===== src/rtl/pipe_rca_pkg.sv =====
// Shared defaults, stage control flags and configuration check for pipe_rca_adder.
package pipe_rca_pkg;

    localparam int unsigned DEFAULT_WIDTH  = 16;
    localparam int unsigned DEFAULT_STAGES = 4;

    // Control half of a stage register; the partial sum and the remaining operand
    // bits shrink/grow per stage, so their widths are declared where the stage is built.
    typedef struct packed {
        logic valid;
        logic carry;
    } stage_ctl_t;

    function automatic bit cfg_ok(int unsigned width, int unsigned stages);
        return (stages != 0) && (stages <= width) && ((width % stages) == 0);
    endfunction

endpackage


===== src/rtl/rca_slice.sv =====
// Combinational SLICE-bit ripple of full-adder cells; also exposes the carry into its MSB.
module rca_slice #(
    parameter int unsigned SLICE = 4
) (
    input  logic [SLICE-1:0] a,
    input  logic [SLICE-1:0] b,
    input  logic             ci,
    output logic [SLICE-1:0] s,
    output logic             co,
    output logic             cmsb
);

    logic [SLICE:0] c;

    always_comb begin
        c    = '0;
        s    = '0;
        c[0] = ci;
        for (int i = 0; i < int'(SLICE); i++) begin
            s[i]   = a[i] ^ b[i] ^ c[i];
            c[i+1] = (a[i] & b[i]) | (c[i] & (a[i] ^ b[i]));
        end
    end

    assign co   = c[SLICE];
    assign cmsb = c[SLICE-1];

endmodule


===== src/rtl/pipe_rca_adder.sv =====
// Pipelined ripple-carry adder, one SLICE-bit slice per stage, valid/ready on both sides.
// Define PIPE_RCA_OVF_EN to add the registered signed-overflow output ovf.
module pipe_rca_adder
    import pipe_rca_pkg::*;
#(
    parameter int unsigned WIDTH  = DEFAULT_WIDTH,
    parameter int unsigned STAGES = DEFAULT_STAGES
) (
    input  logic             clk,
    input  logic             rst,
    input  logic             in_valid,
    output logic             in_ready,
    input  logic [WIDTH-1:0] a,
    input  logic [WIDTH-1:0] b,
    input  logic             cin,
    output logic             out_valid,
    input  logic             out_ready,
    output logic [WIDTH-1:0] sum,
    output logic             cout
`ifdef PIPE_RCA_OVF_EN
    ,
    output logic             ovf
`endif
);

    localparam int unsigned SLICE = WIDTH / STAGES;

    if (!cfg_ok(WIDTH, STAGES)) begin : g_cfg_err
        $error("pipe_rca_adder: WIDTH must be a non-zero multiple of STAGES");
    end

    logic [STAGES-1:0] v;
    logic [STAGES-1:0] ready;

    // A stage may load if it is empty or everything downstream of it can move.
    always_comb begin
        logic r;
        r     = out_ready;
        ready = '0;
        for (int k = int'(STAGES) - 1; k >= 0; k--) begin
            r        = r || !v[k];
            ready[k] = r;
        end
    end

    assign in_ready = ready[0];

    for (genvar k = 0; k < STAGES; k++) begin : g_stage
        localparam int unsigned LO  = k * SLICE;
        localparam int unsigned REM = WIDTH - LO;

        logic                v_in;
        logic                c_in;
        logic [REM-1:0]      a_in;
        logic [REM-1:0]      b_in;
        logic [SLICE-1:0]    s;
        logic                co;
        logic                cmsb;
        logic [LO+SLICE-1:0] sum_d;
        stage_ctl_t          ctl_q;
        logic [LO+SLICE-1:0] sum_q;
        logic                unused_cmsb;

        assign unused_cmsb = cmsb;

        if (k == 0) begin : g_head
            assign v_in  = in_valid;
            assign c_in  = cin;
            assign a_in  = a;
            assign b_in  = b;
            assign sum_d = s;
        end else begin : g_body
            assign v_in  = g_stage[k-1].ctl_q.valid;
            assign c_in  = g_stage[k-1].ctl_q.carry;
            assign a_in  = g_stage[k-1].g_fwd.a_q;
            assign b_in  = g_stage[k-1].g_fwd.b_q;
            assign sum_d = {s, g_stage[k-1].sum_q};
        end

        rca_slice #(
            .SLICE(SLICE)
        ) u_slice (
            .a   (a_in[SLICE-1:0]),
            .b   (b_in[SLICE-1:0]),
            .ci  (c_in),
            .s   (s),
            .co  (co),
            .cmsb(cmsb)
        );

        always_ff @(posedge clk or posedge rst) begin
            if (rst) begin
                ctl_q <= '0;
                sum_q <= '0;
            end else if (ready[k]) begin
                ctl_q.valid <= v_in;
                if (v_in) begin
                    ctl_q.carry <= co;
                    sum_q       <= sum_d;
                end
            end
        end

        assign v[k] = ctl_q.valid;

        if (k < STAGES - 1) begin : g_fwd
            logic [REM-SLICE-1:0] a_q;
            logic [REM-SLICE-1:0] b_q;

            always_ff @(posedge clk or posedge rst) begin
                if (rst) begin
                    a_q <= '0;
                    b_q <= '0;
                end else if (ready[k] && v_in) begin
                    a_q <= a_in[REM-1:SLICE];
                    b_q <= b_in[REM-1:SLICE];
                end
            end
        end else begin : g_tail
            assign out_valid = ctl_q.valid;
            assign sum       = sum_q;
            assign cout      = ctl_q.carry;
`ifdef PIPE_RCA_OVF_EN
            logic ovf_q;

            always_ff @(posedge clk or posedge rst) begin
                if (rst) begin
                    ovf_q <= 1'b0;
                end else if (ready[k] && v_in) begin
                    ovf_q <= cmsb ^ co;
                end
            end

            assign ovf = ovf_q;
`endif
        end
    end

endmodule

===== config.mk =====
export PLATFORM = ihp-sg13g2
export DESIGN_NAME = pipe_rca_adder
export DESIGN_NICKNAME = d
export VERILOG_FILES = /design/src/rtl/pipe_rca_pkg.sv /design/src/rtl/rca_slice.sv /design/src/rtl/pipe_rca_adder.sv
export SDC_FILE = /design/constraint.sdc
export NUM_CORES = 1
export LEC_CHECK = 0
export ABC_AREA = 1
export BUFFER_PORTS_ARGS = -buffer_cell sg13g2_buf_2
export CAP_MARGIN = 0
export CORE_ASPECT_RATIO = 2
export CORE_MARGIN = 20
export CORE_UTILIZATION = 34
export CTS_CLUSTER_SIZE = 8
export DETAILED_ROUTE_END_ITERATION = 8
export GPL_ROUTABILITY_DRIVEN = 0
export MAX_ROUTING_LAYER = Metal4
export PLACE_DENSITY = 0.56
export SYNTH_ARGS = -nofsm -noshare
export SYNTH_HDL_FRONTEND = slang
export SYNTH_SLANG_ARGS = --single-unit

===== constraint.sdc =====
create_clock -name clk -period 3.67 [get_ports clk]
set_input_delay 0.9175 -clock clk [delete_from_list [all_inputs] [get_ports clk]]
set_output_delay 0.9175 -clock clk [all_outputs]
set_load 0.1 [all_outputs]

# Word level (Yosys, flattened, before mapping)
# Cells that the tools add are included.
# word_totals
romBits	0
memories	0
latchBits	0
ff_bits	96
wordCells	113
output_inout_bits	19
in_bits	37
ramBits	0
# op_classes
n_eq_ne	0
bitwise_logic	80
mul	0
muxes	0
n_shift	0
n_reduce_logical	15
order_cmp	0
n_div	0
add_sub_neg	0
# ops
cell	n
$and A1 B1 Y1	32
$xor A1 B1 Y1	32
$or A1 B1 Y1	16
$reduce_and A2 Y1	4
$logic_not A1 Y1	4
$logic_or A1 B1 Y1	4
$logic_and A1 B1 Y1	3

# Logic depth before layout (Yosys ltp)
# Gate-level depths: netlist of the first run.
# logic_depth
depth_word	9
ltp_mapped	10
depth_no_buf	10

# Hierarchy
# From an unflattened synthesis of the first run, not the netlist that was laid out.
# hier_totals
cells_unflattened	456
hier_area_um2	8139.4
# by_module_without_submodules
module	cells_per_inst	seq_area_each_um2	area_per_inst_um2	n_inst
pipe_rca_adder	360	4702.9	7195.9	1
rca_slice	24	0.0	235.9	4

# Least setup slack after synthesis of the first run
# OpenSTA, ideal clock, no wires.
# synth_timing
kind	input-to-output
from	input port out_ready
to	output port in_ready
arrival_time_ps	1445
setup_slack_ps	1307
path_stages	4
n_path_buf	0
required_ps	2753
cell_sequence	inv_4 > nand3_1 > nor2_2 > nand2_2
# synth_between
elab_chain_cells	4
# synth_lines
element	line	text
from (decl)	pipe_rca_adder.sv:17	input logic out_ready,
$logic_or A1 B1 Y1 (4 in a row)	pipe_rca_adder.sv:41	r = r || !v[k];
to (decl)	pipe_rca_adder.sv:12	output logic in_ready,
# Every way passes these cells.

# Worst setup path in the final report of the first run
# Same ends and word-level chain as after synthesis.

==> impl_results.md, run 1 <==
- GR peak layer: Metal2
- Max-fanout violation count: 1
- Post_cts resized: 0
- Final hold slack: 0.289 ns
- Die area: 0.0366 sq mm
- Proportion of layout cells with a drive suffix above 1: 16.6%
- Worst Setup SP: out_ready
- Max-slew violations: 0
- CP Data Arrival Time: 1.56 ns
- Final WL: 10.5 mm
- HP Class: register to register
- CP Cell Sequence: buf_2, inv_4, nand3_1, nor2_2, nand2_2, buf_2
- Wire length on Metal2: 5.80 mm
- CP Max Fanout: 4
- Drt first pass iters: 4
- Tmin final: 2.48 ns
- FP Rows: 55
- Worst Tran Pin Value: 0.281 ns
- Final WS setup: 1.19 ns
- Yosys warning count: 1
- Antenna violations before repair: 0
- Critical path's most frequent cell: buf_2
- Netlist cell types: 22
- IO Count: 56
- Grt ovf: 0
- CTS tree: done
- First-pass GRT wire length: 17.1 mm
- Worst Skew: 0.00576 ns
- CP required: 2.75 ns
- Seq cells post-synth: 96
- FF-to-FF End: g_stage[2].sum_q[2]$_DFFE_PP0P_
- Post-route cell area: 0.00887 sq mm
- Worst path slowest cell: buf_2
- Die Ht: 251 um
- Gate count of the mapped netlist: 387
- Metal4 WL: 76 um
- Via count of the routed design: 2604
- Routed len/inst: 21.8 um
- Final hold vios: 0
- Slew Limit Headroom: 88.8%
- Crit path kind: input pin to output port
- DRC: 0
- Endpoint, Worst Hold: sum[15]$_DFFE_PP0P_
- Place WS: 1.18 ns
- Metal4 Use GR: 0%
- Maxcap violations: 0
- # diodes: 0
- Seq/Total Area, Yosys: 61.9%
- Final setup TNS: 0 ns
- Leak Pwr: 865 nW
- Worst r2r src: out_valid$_DFFE_PP0P_
- R2R cell count: 6
- H-tree depth: 4
- GR Util Metal2: 10.7%
- CTS Hold Bufs: 0
- Violated checks: fanout limit
- Initial Util: 34.8%
- CP Buf/Inv Count: 3
- Tot Pwr: 3.73 mW
- Core ar.: 0.0219 sq mm
- Via density: 5.41
- DP Area: 0.00812 sq mm
- IO buf count: 55
- Die X: 146 um
- Hold wc startpoint: sum[15]$_DFFE_PP0P_
- PD cells: 421 mW/mm^2
- Final worst-path cycle share: 67.5%
- Post-DRT Antenna Nets: 0
- Setup Viol. Count Final: 0
- Post-Syn Area: 0.00760 sq mm
- Tapcells: 0
- Layout area overhead: 16.8%
- Maximum vdd drop: 6.57 mV
- DR iter-0 viols: 53
- Nets@finish: 520
- Dpl cells: 464
- Max Freq: 404 MHz
- Startpoint Class: input pin
- Net Count, Synth: 424
- Clock-pin slew on the worst setup and hold paths: 0.03 ns
- GRT Overall Usage: 5.90%
- RSZ-0062 raised after global routing: no
- Fin cells: 481
- Global-route track usage on Metal3: 6.70%
- Post-CTS Setup Bufs: 0
- Clock Latency Late Sink: 0.29 ns
- TritonCTS Buffers: 17
- CP endpoint kind: output port
- Clk buf depth: 2
- Metal3 wire length: 4.63 mm
- Pin count of the biggest net entering global routing: 17
- Reg2reg setup slack: 2.25 ns
- Fin util: 40.6%
- Status: complete, but fails checks
- Hold depth: 2
- Mean Syn Cell Area: 19.6 sq um
- Largest stage delay, worst path: 0.21 ns
- CTS root buffer: buf_8
- Vias in the first global route: 2879
- Sink Count: 96
- HPWL after detailed placement: 8.37 mm
- Family with the most delay on the worst path: simple AND/OR/NAND/NOR gates
==> power by group <==
part	switching, mW	internal, mW	total [mW]
logic	0.564	0.294	0.858
clock network	0.288	0.651	0.940
registers	0.105	1.83	1.94
==> sequential cells by signal (all words and copies together), names as in the netlist <==
name,count
g_stage.v_in,3
g_stage.sum_q,24
out_valid,1
cout,1
g_stage.g_fwd.b_q,24
g_stage.c_in,3
g_stage.g_fwd.a_q,24
sum,16
==> cell type report <==
class	count	area (sq um)
fillers	1345	13000
flip-flops and latches	96	4700
multi-input cells	242	2470
repair buffers	91	760
clock buffers	17	749
inverters	35	196
==> worst max path at each step <==
stage / endpoint / slack, ns / cells past startpoint
2_1_floorplan: cout$_DFFE_PP0P_ / 0.89 / 1
3_3_place_gp: in_ready / 1.21 / 6
3_5_place_dp: in_ready / 1.18 / 6
4_1_cts: in_ready / 1.18 / 6
5_1_grt: in_ready / 1.11 / 6
6_report: in_ready / 1.19 / 6
==> cell usage in the layout, fill, tap and decap left out, drive strengths merged, types with 3 or more instances in the layout <==
| cell type | synthesis | layout |
|---|---|---|
| nand2b | 6 | 6 |
| buf | 14 | 108 |
| nor2 | 41 | 41 |
| a22oi | 3 | 3 |
| inv | 35 | 35 |
| mux2 | 35 | 35 |
| xor2 | 12 | 12 |
| xnor2 | 10 | 10 |
| a21oi | 39 | 39 |
| nand3 | 10 | 10 |
| nand2 | 67 | 67 |
| dfrbpq | 96 | 96 |
| o21ai | 18 | 18 |
==> tightest hold or removal path, cell delays in order, from the launching register on <==
cell	delay, ns
dfrbpq_1	0.17
nand2_1	0.04
nand2_1	0.04
==> synthesized netlist by cell type <==
master | n | area, sq um
nand2_2 | 3 | 32.7
buf_2 | 6 | 54.4
buf_1 | 1 | 7.26
a22oi_1 | 3 | 32.5
xnor2_1 | 10 | 145
nor2_1 | 40 | 290
mux2_1 | 32 | 581
nand2_1 | 64 | 464
a21oi_1 | 39 | 354
inv_1 | 34 | 185
xor2_1 | 12 | 174
buf_16 | 1 | 45.4
nand2b_1 | 6 | 54.4
buf_4 | 2 | 29.0
o21ai_1 | 18 | 163
mux2_2 | 3 | 59.9
nor2_2 | 1 | 10.9
inv_4 | 1 | 10.9
nand3_1 | 10 | 90.7
a21o_1 | 1 | 12.7
dfrbpq_1 | 96 | 4700
buf_8 | 4 | 94.3
==> cell families (layout without fill, tap and decap cells) <==
| kind of cell | after synthesis | count (layout) | synth area share (%) |
|---|---|---|---|
| simple gates | 124 | 124 | 12.4 |
| flops | 96 | 96 | 61.9 |
| compound gates | 61 | 61 | 7.40 |
| buf+inv | 49 | 143 | 5.61 |
| mux | 35 | 35 | 8.43 |
| xor+xnor | 22 | 22 | 4.20 |
==> routing by layer <==
metal | share of wire, % | up-vias
Metal4 | 0.72 | 0
Metal1 | - | 1523
Metal3 | 44 | 6
Metal5 | 0 | -
Metal2 | 55 | 1075
Power figures use the tool's default switching activity.
==> run 2, diff against run 1 <==
Settings changed: ABC_AREA 1 to 0.
Clock period 3.67 ns to 2.5 ns, I/O delays scaled along.
==> run 2 against run 1 <==
  * The flow still finishes with violations (fanout limit)
  * Worst setup slack lost 0.60 ns
  * Sequential cell count is the same
  * Critical path depth shrank 2
  * Hold slack lost 0.0085 ns
  * Total power grew 50%
  * Count of clock-buffer cells in the layout is the same
  * Utilization grew 0.46 points
  * Wire length grew 0.24%
  * Cell count shrank 10%
  * Clock power grew 47%
  * Critical endpoint unchanged
  * Largest cell class unchanged
  * Largest power group unchanged
==> impl_results.md, run 2 <==
- Die X: 147 um
- PD cells: 617 mW/mm^2
- Gate count of the mapped netlist: 341
- Max Freq: 525 MHz
- Final WL: 10.5 mm
- Main flop type after synthesis: dfrbpq_1
- Maximum vdd drop: 7.08 mV
- Netlist cell types: 30
- Most frequent cell after synthesis: dfrbpq_1
- First-pass GRT wire length: 17.0 mm
- Layout area overhead: 17.1%
- Register cell area after layout: 0.00470 sq mm
- GRT Overall Usage: 5.77%
- Final worst-path cycle share: 76.2%
- Fillers: 1330
- IO buf count: 55
- Clk buf depth: 2
- FP Rows: 55
- Metal4 WL: 143 um
- Slew Limit Headroom: 88.2%
- Wire length on Metal2: 5.45 mm
- Worst Skew: 0.00526 ns
- Commonest cells after routing, fill and taps aside: dfrbpq_1, mux2_1, buf_2
- Tmin final: 1.91 ns
- CP endpoint kind: output port
- Vias in the first global route: 2710
- Nets@finish: 471
- Die Ht: 254 um
- CP Data Arrival Time: 1.28 ns
- Leak Pwr: 878 nW
- Yosys warning count: 1
- Via density: 5.81
- Biggest regs: g_stage.g_fwd.a_q: 24 flops, g_stage.g_fwd.b_q: 24 flops, g_stage.sum_q: 24 flops
- Sink Count: 96
- Crit path kind: input pin to output port
- Commonest non-fill, non-tap cell in the layout: dfrbpq_1
- Multi-input logic area: 0.00287 sq mm
- Critical path's most frequent cell: buf_2
- CP Buf/Inv Count: 2
- Family with the most delay on the worst path: simple AND/OR/NAND/NOR gates
- Largest stage delay, worst path: 0.23 ns
- Worst Tran Pin Value: 0.295 ns
- Drt first pass iters: 4
- Max-slew violations: 0
- Tapcells: 0
- Routed len/inst: 24.4 um
- IO Count: 56
- Final hold vios: 0
- CP Cell Sequence: buf_2, nand2b_2, or3_1, buf_2
- Commonest cells in the netlist: dfrbpq_1, mux2_1, nand2_1, o21ai_1, xnor2_1
- Die area: 0.0373 sq mm
- Initial Util: 35.1%
- Mean Syn Cell Area: 22.8 sq um
- # diodes: 0
- Seq/Total Area, Yosys: 60.5%
- CTS tree: done
- Clock Latency Late Sink: 0.29 ns
- Antenna violations before repair: 0
- HP Class: register to register
- Pin count of the biggest net entering global routing: 17
- DRC: 0
- Status: complete, but fails checks
- Top cell type by total area after synthesis: dfrbpq_1
- Top cell type's share of synthesized area: 60.5%
- Core ar.: 0.0222 sq mm
- Via count of the routed design: 2511
- DR iter-0 viols: 76
- Post_cts resized: 0
- HPWL after detailed placement: 8.44 mm
- Post-Syn Area: 0.00777 sq mm
- Tot Pwr: 5.62 mW
- Clock-pin slew on the worst setup and hold paths: 0.03 ns
- CTS Hold Bufs: 0
- Synth top area cells: dfrbpq_1, mux2_1, xnor2_1
- Top routing layer used: Metal4
- Grt ovf: 0
- Maxcap violations: 0
- Worst path slowest cell: or3_1
- H-tree depth: 4
- CP Max Fanout: 5
- Metal3 wire length: 4.93 mm
- Post-DRT Antenna Nets: 0
- Number of cells on the critical path: 4
- R2R cell count: 5
- CP required: 1.88 ns
- Dpl cells: 415
- Max-fanout violation count: 1
- TritonCTS Buffers: 17
- Proportion of layout cells with a drive suffix above 1: 18.5%
- CTS root buffer: buf_8
- Seq cells post-synth: 96
- Net Count, Synth: 378
- Final setup TNS: 0 ns
- RSZ-0062 raised after global routing: no
- Setup Viol. Count Final: 0
- Violated checks: fanout limit
- Startpoint Class: input pin
- Hold depth: 2
- Fin cells: 432
- Post-CTS Setup Bufs: 0
==> run 2: cell count changes in the layout (fill, tap and decap cells not counted), sizes merged, moves of 5 or more <==
cell / previous run / this run
nor3: 0 / 5
inv: 35 / 7
mux2: 35 / 72
nand3: 10 / 3
buf: 108 / 103
a21oi: 39 / 11
nor2: 41 / 9
nand2: 67 / 33
o21ai: 18 / 31
xnor2: 10 / 20
==> run 2: worst min-delay path: stages, from the launching register on <==
cell and delay (ns):
dfrbpq_1 0.17, nand2_1 0.04, o21ai_1 0.04
==> run 2: final timing paths <==
check / slack, ns / startpoint / endpoint
worst max-delay path: 0.59 / out_ready / in_ready
worst min-delay path: 0.28 / sum[13]$_DFFE_PP0P_ / sum[13]$_DFFE_PP0P_
worst max register to register: 1.17 / g_stage[2].v_in$_DFFE_PP0P_ / g_stage[1].g_fwd.b_q[3]$_DFFE_PP0P_
worst min register to register: 0.28 / sum[13]$_DFFE_PP0P_ / sum[13]$_DFFE_PP0P_
max in group asynchronous: 1.20 / rst / g_stage[1].sum_q[1]$_DFFE_PP0P_
min in group asynchronous: 0.74 / rst / sum[1]$_DFFE_PP0P_
==> run 2: where the power goes <==
part	total [mW]	internal (mW)	switching [mW]
combinational	1.30	0.511	0.788
clock	1.38	0.956	0.419
sequential	2.94	2.73	0.210
==> run 2: layout make-up <==
type                    count  area share, %
multi-input cells         226           31.6
inverters                   7          0.419
repair buffers             86           8.06
clock buffers              17           8.24
flip-flops and latches     96           51.7
==> run 2: logic make-up after synthesis <==
logic type | share of synthesized area (%)
AO/OA/AOI/OAI | 6.63
XOR/XNOR | 5.79
buffers and inverters | 2.48
flip-flops | 60.5
multiplexers | 16.8
AND/OR/NAND/NOR | 7.73
==> run 2: metal layers <==
| metal | vias to the layer above | track usage, % |
|---|---|---|
| Metal1 | 1451 | - |
| Metal2 | 1031 | 10.1 |
| Metal3 | 29 | 6.90 |
| Metal4 | 0 | 0 |
| Metal5 | - | - |
==> run 2: through the flow <==
step	area, sq um	hold slack [ns]	util [%]	worst slack (ns)
after floorplan	7770	0.262	-	0.0122
after global placement	8350	0.273	37.7	0.603
after detailed placement	8350	0.275	37.7	0.590
after CTS	9100	0.283	41.1	0.585
after global routing	9100	0.294	41.1	0.550
final	9100	0.281	41.1	0.594
==> run 3, diff against run 2 <==
Settings changed: ABC_AREA 0 to 1.
Clock period 2.5 ns to 1.9 ns, I/O delays scaled along.
==> run 3 against run 2 <==
  * The flow still finishes with violations (fanout limit)
  * Wire length is 2.2% higher
  * Sequential cell count stayed put
  * First-iteration DRC count is 9.2% higher
  * Count of clock-buffer cells in the layout stayed put
  * Sequential share of layout area is 0.77 points higher
  * Critical path depth is 2 higher
  * Clock skew is 0.00077 ns lower
  * Utilization is 0.052 points lower
  * Register-to-register slack worse by 0.49 ns
  * Critical path type unchanged
  * Largest cell class unchanged
==> impl_results.md, run 3 (synthesis gave the netlist of run 1 again) <==
- Routed len/inst: 22.1 um
- # diodes: 0
- Via count of the routed design: 2665
- Switch Pwr: 1.86 mW
- Pin count of the biggest net entering global routing: 17
- Internal Pwr Total: 5.38 mW
- Post-DRT Antenna Nets: 0
- IO Count: 56
- Fillers: 1343
- Die area: 0.0366 sq mm
- Setup Viol. Count Final: 0
- Register cell area after layout: 0.00470 sq mm
- GRT Overall Usage: 6.03%
- Maxcap violations: 0
- Clk buf depth: 2
- Sw Ratio: 25.7%
- CP Max Fanout: 4
- HP Class: register to register
- Worst Tran Pin Value: 0.279 ns
- Place WS: 0.288 ns
- Tot Pwr: 7.24 mW
- DRC: 0
- RSZ-0062 raised after global routing: no
- Dpl cells: 471
- Post-route cell area: 0.00896 sq mm
- Startpoint Class: input pin
- Max Freq: 626 MHz
- Final WL: 10.8 mm
- CTS tree: done
- DR iter-0 viols: 83
- Final setup TNS: 0 ns
- Max-slew violations: 0
- PD cells: 808 mW/mm^2
- Combinational power share: 23.2%
- Commonest cells after routing, fill and taps aside: dfrbpq_1, nand2_1, buf_2
- Via density: 5.46
- Max-fanout violation count: 1
- Post-CTS Setup Bufs: 0
- Nets@finish: 527
- Status: complete, but fails checks
- Crit path kind: input pin to output port
- FP Rows: 55
- Part of the power in registers: 51.6%
- CP endpoint kind: output port
- Vias in the first global route: 2859
- Antenna violations before repair: 0
- CP Data Arrival Time: 1.12 ns
- Commonest non-fill, non-tap cell in the layout: dfrbpq_1
- Final hold slack: 0.286 ns
- Grt ovf: 0
- Leak Pwr: 862 nW
- Drt first pass iters: 4
- Die Ht: 251 um
- Final WS setup: 0.301 ns
- TritonCTS Buffers: 17
- Clock network power share: 25.2%
- Biggest regs: g_stage.g_fwd.a_q: 24 flops, g_stage.g_fwd.b_q: 24 flops, g_stage.sum_q: 24 flops
- Violated checks: fanout limit
- Worst Skew: 0.00449 ns
- CTS root buffer: buf_8
- Proportion of layout cells with a drive suffix above 1: 17.4%
- CP required: 1.42 ns
- Sink Count: 96
- IO buf count: 55
- CTS Hold Bufs: 0
- Final worst-path cycle share: 84.1%
- Slew Limit Headroom: 88.9%
- Fin util: 41.0%
- Layout area overhead: 18.0%
- Core ar.: 0.0219 sq mm
- Initial Util: 34.8%
- Tmin final: 1.60 ns
- Multi-input logic area: 0.00247 sq mm
- Fin cells: 488
- Die X: 146 um
- HPWL after detailed placement: 8.58 mm
- Tapcells: 0
- DP Area: 0.00821 sq mm
- Maximum vdd drop: 8.22 mV
- Clock Latency Late Sink: 0.29 ns
- H-tree depth: 4
- Clock-pin slew on the worst setup and hold paths: 0.03 ns
- First-pass GRT wire length: 17.5 mm
- Final hold vios: 0
- Post_cts resized: 0
run 3: changes by cell type in the layout (fill, tap and decap cells not counted), moves of 5 or more:
cell and delta:
nand2_1 +32, a21oi_1 +28, mux2_1 -39, xnor2_1 -10, nor3_1 -5, o21ai_1 -13, nor2_1 +31, nand3_1 +7
inv_1 +26, buf_1 +13
run 3: final cells by class:
cell class	count	area share (%)
clock buffers	17	8.36
inverters	35	2.21
flip-flops and latches	96	52.5
repair buffers	98	9.45
multi-input cells	242	27.5
run 3: metal layers:
metal	global-route usage (%)	routed length, um	vias up
Metal1	-	-	1542
Metal2	11.3	5990	1107
Metal3	6.62	4700	16
Metal4	0	76	0
Metal5	-	0	-
run 3: critical path, cell delays in order:
cell	delay, ns
buf_2	0.07
inv_4	0.02
nand3_1	0.15
nor2_2	0.11
nand2_2	0.08
buf_2	0.21
run 3: final timing paths:
| kind | startpoint | endpoint | slack [ns] | cells past startpoint |
|---|---|---|---|---|
| hold / removal | g_stage[0].sum_q[1]$_DFFE_PP0P_ | g_stage[0].sum_q[1]$_DFFE_PP0P_ | 0.29 | 2 |
| setup / recovery | out_ready | in_ready | 0.30 | 6 |
| min in group asynchronous | rst | sum[7]$_DFFE_PP0P_ | 0.44 | 2 |
| hold reg to reg | g_stage[0].sum_q[1]$_DFFE_PP0P_ | g_stage[0].sum_q[1]$_DFFE_PP0P_ | 0.29 | 2 |
| max in group asynchronous | rst | g_stage[2].g_fwd.a_q[0]$_DFFE_PP0P_ | 0.95 | 4 |
| setup reg to reg | out_valid$_DFFE_PP0P_ | g_stage[0].g_fwd.b_q[4]$_DFFE_PP0P_ | 0.68 | 8 |
run 3: power by group through the flow:
stage / Sequential [mW] / Clock [mW] / Combinational (mW)
finish: 3.74 / 1.82 / 1.68
global route: 3.80 / 1.93 / 1.83
CTS: 3.76 / 1.86 / 1.70
detailed placement: 3.78 / 0 / 1.69
global placement: 3.76 / 0 / 1.68
floorplan: 4.31 / 0 / 0.805
